File: src/rtl/pipe_ctrl_pkg.sv
// Shared constants and types for the pipeline sequencer.
// Stall vectors, FSM states, and reset/flush encodings.
package pipe_ctrl_pkg;

    localparam logic        RST_ENABLE    = 1'b1;
    localparam logic [31:0] ZERO_WORD     = 32'h0000_0000;
    localparam logic        FLUSH_ENABLE  = 1'b1;
    localparam logic        FLUSH_DISABLE = 1'b0;

    localparam logic [5:0] STALL_NONE = 6'b000000;
    localparam logic [5:0] STALL_ID   = 6'b000111;
    localparam logic [5:0] STALL_EX   = 6'b001111;
    localparam logic [5:0] STALL_MEM  = 6'b011111;

    localparam logic [31:0] ERR_VEC_DEFAULT = 32'h0000_0380;

    typedef enum logic [1:0] {
        ST_RUN      = 2'b00,
        ST_MEM_WAIT = 2'b01,
        ST_FLUSH    = 2'b10
    } state_t;

endpackage

File: src/rtl/pipe_ctrl_bus_wait_timer.sv
// Wait-cycle counter for MEM-stage bus accesses.
// Clear wins over enable; saturates instead of wrapping.
module bus_wait_timer #(
    parameter int TIMEOUT = 255,
    parameter int CNT_W   = 8
) (
    input  logic clk,
    input  logic rst,
    input  logic clear,
    input  logic enable,
    output logic done
);

    logic [CNT_W-1:0] count;

    // Count wait cycles, holding at all-ones rather than wrapping
    always_ff @(posedge clk) begin
        if (rst) begin
            count <= '0;
        end else if (clear) begin
            count <= '0;
        end else if (enable && (count != '1)) begin
            count <= count + 1'b1;
        end
    end

    assign done = (count == CNT_W'(TIMEOUT - 1));

endmodule

File: src/rtl/pipe_ctrl.sv
// Pipeline sequencer: stall vector, MEM bus wait/timeout,
// and one-cycle flush with redirect PC.
module pipe_ctrl
    import pipe_ctrl_pkg::*;
#(
    parameter int          TIMEOUT = 255,
    parameter int          CNT_W   = 8,
    parameter logic [31:0] ERR_VEC = ERR_VEC_DEFAULT
) (
    input  logic        clk,
    input  logic        rst,
    input  logic        stallreq_id,
    input  logic        stallreq_ex,
    input  logic        mem_req,
    input  logic        dbus_ack,
    input  logic        excp_req,
    input  logic [31:0] excp_pc,
    output logic [5:0]  stall,
    output logic        flush,
    output logic [31:0] new_pc,
    output logic        dbus_err
);

    state_t     state;
    logic       wait_miss;
    logic       timer_clear;
    logic       timer_en;
    logic       timer_done;
    logic [5:0] ex_id_stall;

    assign wait_miss = mem_req & ~dbus_ack;

    // Counter restarts on entry to MEM_WAIT and advances each unacked wait
    assign timer_clear = (state == ST_RUN) & ~excp_req & wait_miss;
    assign timer_en    = (state == ST_MEM_WAIT) & ~excp_req & wait_miss;

    bus_wait_timer #(
        .TIMEOUT (TIMEOUT),
        .CNT_W   (CNT_W)
    ) u_timer (
        .clk    (clk),
        .rst    (rst),
        .clear  (timer_clear),
        .enable (timer_en),
        .done   (timer_done)
    );

    // EX hazard outranks ID hazard when no MEM stall is active
    always_comb begin
        ex_id_stall = STALL_NONE;
        if (stallreq_ex) begin
            ex_id_stall = STALL_EX;
        end else if (stallreq_id) begin
            ex_id_stall = STALL_ID;
        end
    end

    // Combinational hold vector; exceptions and flush release everything
    always_comb begin
        stall = STALL_NONE;
        if (rst != RST_ENABLE) begin
            unique case (state)
                ST_RUN, ST_MEM_WAIT: begin
                    if (excp_req) begin
                        stall = STALL_NONE;
                    end else if (wait_miss) begin
                        stall = STALL_MEM;
                    end else begin
                        stall = ex_id_stall;
                    end
                end
                ST_FLUSH: stall = STALL_NONE;
                default:  stall = STALL_NONE;
            endcase
        end
    end

    // Sequencer FSM with registered flush, redirect PC and bus error pulse
    always_ff @(posedge clk) begin
        if (rst == RST_ENABLE) begin
            state    <= ST_RUN;
            flush    <= FLUSH_DISABLE;
            new_pc   <= ZERO_WORD;
            dbus_err <= 1'b0;
        end else begin
            flush    <= FLUSH_DISABLE;
            dbus_err <= 1'b0;
            unique case (state)
                ST_RUN: begin
                    if (excp_req) begin
                        state  <= ST_FLUSH;
                        flush  <= FLUSH_ENABLE;
                        new_pc <= excp_pc;
                    end else if (wait_miss) begin
                        state <= ST_MEM_WAIT;
                    end
                end
                ST_MEM_WAIT: begin
                    if (excp_req) begin
                        state  <= ST_FLUSH;
                        flush  <= FLUSH_ENABLE;
                        new_pc <= excp_pc;
                    end else if (!wait_miss) begin
                        state <= ST_RUN;
                    end else if (timer_done) begin
                        state    <= ST_FLUSH;
                        flush    <= FLUSH_ENABLE;
                        dbus_err <= 1'b1;
                        new_pc   <= ERR_VEC;
                    end
                end
                ST_FLUSH: state <= ST_RUN;
                default:  state <= ST_RUN;
            endcase
        end
    end

endmodule

File: config.mk
export PLATFORM = ihp-sg13g2
export DESIGN_NAME = pipe_ctrl
export DESIGN_NICKNAME = d
export VERILOG_FILES = /design/src/rtl/pipe_ctrl_pkg.sv /design/src/rtl/pipe_ctrl_bus_wait_timer.sv /design/src/rtl/pipe_ctrl.sv
export SDC_FILE = /design/constraint.sdc
export NUM_CORES = 1
export LEC_CHECK = 0
export BUFFER_PORTS_ARGS = -buffer_cell sg13g2_buf_2
export CORE_MARGIN = 30
export CORE_UTILIZATION = 51
export CTS_CLUSTER_DIAMETER = 200
export DETAILED_ROUTE_END_ITERATION = 7
export PLACE_DENSITY = 0.81
export SYNTH_ARGS = -nofsm -noshare
export SYNTH_HDL_FRONTEND = slang
export SYNTH_SLANG_ARGS = --single-unit
File: constraint.sdc
create_clock -name clk -period 1.35 [get_ports clk]
set_input_delay 0.2025 -clock clk [delete_from_list [all_inputs] [get_ports clk]]
set_output_delay 0.2025 -clock clk [all_outputs]
set_load 0.05 [all_outputs]
After elaboration in Yosys (flattened, before gate mapping)

Cells that the tools add are included.

Logic and storage cells: 52
Output and inout bits: 40
Bits in latches: 0
Bits in writable memories: 0
Memories: 0
Memory bits (read-only): 0
Input bits: 39
Flip-flop bits (word level): 44

Magnitude comparators: 0
Bitwise gates (word level): 8
Eq/ne operators: 8
Multiplexer cells: 22
Add/sub/neg operators: 1
Shift-type cells: 0
Reduce and logical (&&, ||, !) cells: 8
Multipliers: 0
Divide/modulo/power cells: 0

Operator list:

| kind                  | count |
|---|---|
| $mux W32              | 4 |
| $pmux W32 S2          | 1 |
| $mux W6               | 5 |
| $mux W2               | 5 |
| $ne A3 B3 Y1 const B  | 3 |
| $add A8 B1 Y8 const B | 1 |
| $eq A8 B8 Y1 const B  | 1 |
| $ne A8 B8 Y1 const B  | 1 |
| $and A1 B1 Y1         | 5 |
| $mux W1               | 4 |
| $ne A4 B4 Y1 const B  | 1 |
| $pmux W2 S2           | 1 |
| $reduce_and A4 Y1     | 1 |
| $reduce_or A2 Y1      | 2 |
| $mux W3               | 1 |
| $not A1 Y1            | 3 |
| $reduce_or A3 Y1      | 1 |
| $eq A2 B1 Y1 const B  | 1 |
| $logic_not A2 Y1      | 1 |
| $ne A2 B2 Y1 const B  | 1 |
| $pmux W1 S2           | 1 |
| $reduce_and A2 Y1     | 1 |
| $reduce_bool A2 Y1    | 1 |
| $logic_and A1 B1 Y1   | 1 |

Logic depth before layout (Yosys ltp)

Gate-level depths: netlist of run 1.

Depth in word-level cells: 6
Gate-level depth with buffers: 6
Mapped depth without buffers: 4

By module

A second synthesis of run 1 with hierarchy kept.

Cell total of the unflattened synthesis: 256
Area total of the unflattened synthesis: 4292.9 µm²

Modules (own cells, without submodules):

| module         | times used | area each (µm²) | cells an instance | seq. area each (µm²) |
|---|---|---|---|---|
| pipe_ctrl      | 1          | 3538.1          | 211               | 1763.6 |
| bus_wait_timer | 1          | 754.8           | 45                | 391.9 |

Least setup slack after synthesis of run 1

OpenSTA, ideal clock, no wires.

Kind: input to output
From: input port rst
To: output port stall[1]
Arrival: 1.350 ns
Setup slack: -0.203 ns
Stages: 4
Cell sequence: buf_1 > buf_1 > nor3_1 > buf_1

Cells in the longest elaborated chain, start to end: 1

RTL lines:

| item               | RTL line        | text |
|---|---|---|
| start: declaration | pipe_ctrl.sv:11 | `input logic rst,` |
| $mux W6            | pipe_ctrl.sv:61 | `if (rst != RST_ENABLE) begin` |
| end: declaration   | pipe_ctrl.sv:18 | `output logic [5:0] stall,` |

No other way between the ends.

Final worst setup path of run 1

From: register state[1]
To: output port stall[2]

Cells in the longest elaborated chain, start to end: 4

RTL lines:

| item                                             | RTL line        | text |
|---|---|---|
| start: declaration                               | pipe_ctrl.sv:24 | `state_t state;` |
| start signal: assignment                         | pipe_ctrl.sv:81 | `state <= ST_RUN;` |
| start signal: assignment                         | pipe_ctrl.sv:91 | `state <= ST_FLUSH;` |
| start signal: assignment                         | pipe_ctrl.sv:95 | `state <= ST_MEM_WAIT;` |
| $eq A2 B1 Y1 or $logic_not A2 Y1 (tied branches) | pipe_ctrl.sv:62 | `unique case (state)` |
| $reduce_or A2 Y1 *                               | pipe_ctrl.sv:62 |  |
| $mux W6 *                                        | pipe_ctrl.sv:62 |  |
| $mux W6 *                                        | pipe_ctrl.sv:61 |  |

Mark *: on every way between the ends. The rest lies on a longest branch, timed or not.

==> results of run 1 <==
## path summary, 6_finish.rpt
path | from | end | slack (ps) | cells after the start
max | state[1] | stall[2] | 150 | 3
min | excp_pc[8] | new_pc[8] | 160 | 3
max reg2reg | u_timer.count[3] | new_pc[21] | 150 | 5
min reg2reg | new_pc[8] | new_pc[8] | 310 | 2
## tightest hold or removal path, stage by stage
cell      delay (ps)
buf_2             60
inv_1             30
a221oi_1          60
## sequential cells by signal, indices dropped and copies added (netlist names)
register and flops:
state 2, new_pc 32, dbus_err 1, u_timer.count 8, flush 1
## power by group
| part | switching [mW] | internal, mW |
|---|---|---|
| registers | 0.0309 | 1.84 |
| logic | 0.244 | 0.119 |
| clock network | 0.292 | 0.254 |
## cell families (layout without fill, tap and decap cells)
family	Yosys count	after routing
and+or+nand+nor	72	72
buffers and inverters	33	127
AOI/OAI and AO/OA	75	75
muxes	2	2
other	2	45
DFF	44	44
## per-layer routing
metal,GRT usage,wire length (um),vias up,share of wire
Metal1,-,-,1067,-
Metal2,0.1603,5434,907,0.57
Metal3,0.08245,3821,43,0.40
Metal4,0,215,2,0.023
Metal5,0,8,-,0.00084
## metrics by stage
step	std cells	util	cell area, um^2	hold WS [ps]	worst slack, ps
2_1_floorplan	271	-	4258	284.3	75.09
3_3_place_gp	352	0.6474	4917	293.3	167.1
3_5_place_dp	352	0.6474	4917	298.1	131.5
4_1_cts	365	0.6675	5069	148.6	123.7
5_1_grt	365	0.6675	5069	146.4	73.16
6_report	365	0.6675	5069	159.3	151.6
## synthesized netlist by cell type, types with 2 or more instances
cell type / instances / share of area
nor3_1: 9 / 0.021
nand3b_1: 2 / 0.0065
buf_2: 2 / 0.0046
or3_1: 2 / 0.0065
a21oi_1: 7 / 0.016
o21ai_1: 35 / 0.081
nand2_1: 3 / 0.0055
buf_4: 2 / 0.0074
a221oi_1: 3 / 0.011
and4_1: 2 / 0.0074
nor2_1: 6 / 0.011
a22oi_1: 29 / 0.080
nor2b_1: 4 / 0.0092
buf_1: 13 / 0.024
inv_1: 14 / 0.019
nand2b_1: 30 / 0.069
dfrbpq_1: 44 / 0.55
nand4_1: 4 / 0.011
nand3_1: 3 / 0.0069
mux2_1: 2 / 0.0092
and2_1: 2 / 0.0046
## cell type report
type                    count  area (um^2)  area share
tie cells                  45        326.6     0.06442
clock buffers               9        130.6     0.02577
inverters                  14        76.20     0.01503
clock inverters             4        21.77    0.004295
repair buffers            100        869.1      0.1714
multi-input cells         149         1490      0.2938
flip-flops and latches     44         2156      0.4252
==> metrics.txt, run 1 <==
status finished clean; sum of buffers and inverters on the critical path 1; CTS tree built; slowest stage delay, CP about 210 ps; H-tree depth 3; clock buffers created by TritonCTS 9; final wirelength about 9500 um; critical path class reg2out; HPWL Detailed roughly 7800 um; most frequent cells in the layout buf_2 (79), dfrbpq_1 (44), tiehi (44); initial antenna violation count 0; die area approximately 22000 um^2; tap cells 0; share of post-route cells with drive strength above 1 0.2521; first-pass GRT wire length approximately 14000 um; XOR/XNOR Fraction of Synth Area 0; Area growth, synth to finish 28.70%; clk buf depth 2; Final min period ~1200 ps; setup violators final 0; Fin Setup TNS 0 ps; die height about 150 um; worst vdd ir about 5800 uV; CP Data Required Time around 1200 ps; boundary pin count 79; fin. max-slew vios 0; gpl congestion 0.5632; commonest non-fill, non-tap cell in the layout buf_2; max-fanout violation count 0; critical path's slowest cell dfrbpq_1; simple-gate share of the synthesized area 0.1760; clock-pin slew on the worst setup and hold paths around 50 ps; Final nets ~400; fin crit share 0.8877; Avg Inst Size Synth 17.28 um^2; GRT overflow 0; number of synthesized register bits 44; post-synth cell types 31; diode count 0; Top FF cell, synth dfrbpq_1; crit path max fanout 7; Power, Total around 2.8 mW; compound-cell area share of the yosys netlist 0.1909; Crit. End Element output port; drt drc 0; largest net degree at the start of global routing 9; routed len/inst 25.98 um; PostCTS Resize Cnt 0; root buf cell buf_4; clock latency on the worst-skew pair 230 ps; Netlist Area Pre-Place ~3900 um^2; total of fill cells in the finished design approximately 400; largest family of logic cells by synthesized area compound AO/OA/AOI/OAI gates; Static Leak ~180 nW; Pwr Density between 500 and 600 nW/um^2; clk sinks 44; Startpoint Class register; vias in the first global route around 2000; initial core utilization 0.5186; DRT Pass-1 Iters 4; worst hold path class in2reg; max_cap viols 0; Final Hold Viols 0; cell family contributing the most delay on the critical path simple AND/OR/NAND/NOR gates; final worst clock skew around 6.0 ps; gr usage total 0.05850; multiplexer share of the synthesized area 0.009215; post-cts hold buffer count 0; initial DRC count 110; Die W roughly 150 um; Rel. slew slack 0.8872; Via density about 5.5; worst-margin pin slew between 200 and 300 ps; Port Buffers 77; synthesized instance count between 200 and 250; FMAX 0.8344 GHz; standard-cell row count 23; critical path arrival 1000 ps; ordered list of cells on the worst path or2_1, nor3_2, buf_2; unrepaired setup endpoints after global routing no; via count slightly above 2000; sequential share of the synthesized area 0.5474; postcts setup bufs 0; core area about 7600 um^2; synth warn 1; final antenna-violating net count 0
(Power assumes the default switching activity.)
==> run 2, diff against run 1 <==
--- a/config.mk
+++ b/config.mk
@@ -6,11 +6,14 @@
 export NUM_CORES = 1
 export LEC_CHECK = 0
 export BUFFER_PORTS_ARGS = -buffer_cell sg13g2_buf_2
+export CAP_MARGIN = 10
 export CORE_MARGIN = 30
 export CORE_UTILIZATION = 51
 export CTS_CLUSTER_DIAMETER = 200
 export DETAILED_ROUTE_END_ITERATION = 7
+export GPL_TIMING_DRIVEN = 0
 export PLACE_DENSITY = 0.81
+export SETUP_SLACK_MARGIN = 0.02
 export SYNTH_ARGS = -nofsm -noshare
 export SYNTH_HDL_FRONTEND = slang
 export SYNTH_SLANG_ARGS = --single-unit
==> run 2 against run 1 <==
Effect of this change:
- via count up 8.7%
- power up 0.99%
- final area up 6.6%
- global-route usage up 0.25 points
- utilization up 4.4 points
- setup slack worse by 60 ps
- sequential share of layout area down 2.5 points
- critical path type is now in2out
- maximum frequency down 4.8%
- routed wire length up 5.9%
==> metrics.txt, run 2 (synthesis results as in run 1) <==
status finished clean; worst vdd ir between 6000 and 7000 uV; core area ~7600 um^2; wire length on Metal2 between 5000 and 6000 um; Util after Layout 0.7117; gr usage total 0.06102; HPWL Detailed about 8000 um; max-fanout violation count 0; worst r2r src u_timer.count[3]; Static Leak about 170 nW; die area ~22000 um^2; max_cap viols 0; CP Data Required Time around 1200 ps; initial antenna violation count 0; critical path class in2out; Final Cell Area between 5000 and 6000 um^2; Final min period between 1000 and 1500 ps; Startpoint Class input port; final worst clock skew around 4 ps; die height ~150 um; Port Buffers 77; share of post-route cells with drive strength above 1 0.2923; max FFs per register 32; Die W between 100 and 150 um; pre-CTS WS -333.2 ps; vias in the first global route about 2100; Fin Setup TNS 0 ps; sum of buffers and inverters on the critical path 7; unrepaired setup endpoints after global routing yes; Area growth, synth to finish 37.22%; hold path depth 3; final antenna-violating net count 0; critical path's slowest cell nor3_2; root buf cell buf_4; DP Cell Count approximately 360; routed wl Metal3 roughly 4200 um; Largest Register new_pc; register-to-register setup slack about 100 ps; diode count 0; RR Endpoint dbus_err; Pwr Density 519.5 nW/um^2; post-cts hold buffer count 0; final wirelength ~10000 um; drt drc 0; commonest non-fill, non-tap cell in the layout buf_2; fin crit share 0.9320; Crit. End Element output port; crit path max fanout 8; Via density roughly 5.6; final cell count without fillers a little under 400; Power, Total 2.808 mW; initial core utilization 0.5186; top flop regs new_pc (32), u_timer.count (8), state (2); initial DRC count 136; worst-margin pin slew between 200 and 300 ps; clock latency on the worst-skew pair approximately 220 ps; Hold Path End new_pc[8]; Metal4 WL 299 um; ordered list of cells on the worst path buf_2, buf_2, buf_4, buf_2, buf_4, nor3_2, buf_1, buf_4; worst r2r path cells 10; Rel. slew slack 0.9000; clk buf depth 2; worst hold path class in2reg; cell family contributing the most delay on the critical path buffers and inverters; DP Area 5051 um^2; clk sinks 44; slowest stage delay, CP 140 ps; standard-cell row count 23; boundary pin count 79; clock-pin slew on the worst setup and hold paths 40 ps; FMAX between 0.7 and 0.8 GHz; Final nets 427; GRT overflow 0; first-pass GRT wire length ~15000 um; routed len/inst approximately 26 um; fin. max-slew vios 0; gpl congestion 0.5637; critical path arrival between 1000 and 1500 ps; clock buffers created by TritonCTS 9; Final Hold Viols 0; tap cells 0; HP Start excp_pc[8]; via count between 2000 and 2500; largest net degree at the start of global routing 9; H-tree depth 3; setup violators final 0; Hold Worst Slack around 170 ps; total of fill cells in the finished design around 360; CTS tree built; Final WS setup 91.81 ps; most frequent cells in the layout buf_2 (84), tiehi (44), dfrbpq_1 (39); DRT Pass-1 Iters 4
-- run 2: worst max path at each step --
stage,to,start,slack (ps),depth (start not counted)
finish,stall[1],rst,90,8
global route,dbus_err,u_timer.count[4],-4,10
CTS,stall[2],rst,30,8
detailed placement,new_pc[29],dbus_ack,-330,9
global placement,stall[2],rst,40,6
floorplan,stall[1],rst,80,4
-- run 2: repair_timing --
item / in CTS / in global routing
pin swaps: 4 / 7
setup endpoints to repair: 15 / 12
gates cloned: 0 / 0
gates resized for setup: 14 / 11
setup buffers: 10 / 9
-- run 2: worst register-to-register path, stage by stage (launching register included) --
cell and delay [ps]:
dfrbpq_2 200, nand4_1 170, buf_1 100, buf_1 60
buf_1 60, buf_1 60, buf_1 60, buf_1 60
buf_1 60, or3_1 140, nor4_2 130
-- run 2: layer usage --
layer,GRT usage,share of wire,up-vias
Metal1,-,-,1119
Metal2,0.1611,0.55,1008
Metal3,0.09067,0.42,65
Metal4,0,0.030,2
Metal5,0,0.00070,-
-- run 2: report_power, final --
| part | internal, mW | switching (mW) |
|---|---|---|
| Clock | 0.254 | 0.291 |
| Sequential | 1.84 | 0.0312 |
| Combinational | 0.140 | 0.251 |
-- run 2: final cells by class --
class	count	area [um^2]	area share
timing repair buffer	107	974.3	0.1803
clock buffer	9	130.6	0.02417
sequential	44	2165	0.4005
tie	45	326.6	0.06042
inverter	14	76.20	0.01410
buffer	18	206.8	0.03827
clock inverter	4	21.77	0.004028
multi-input combinational	149	1504	0.2783
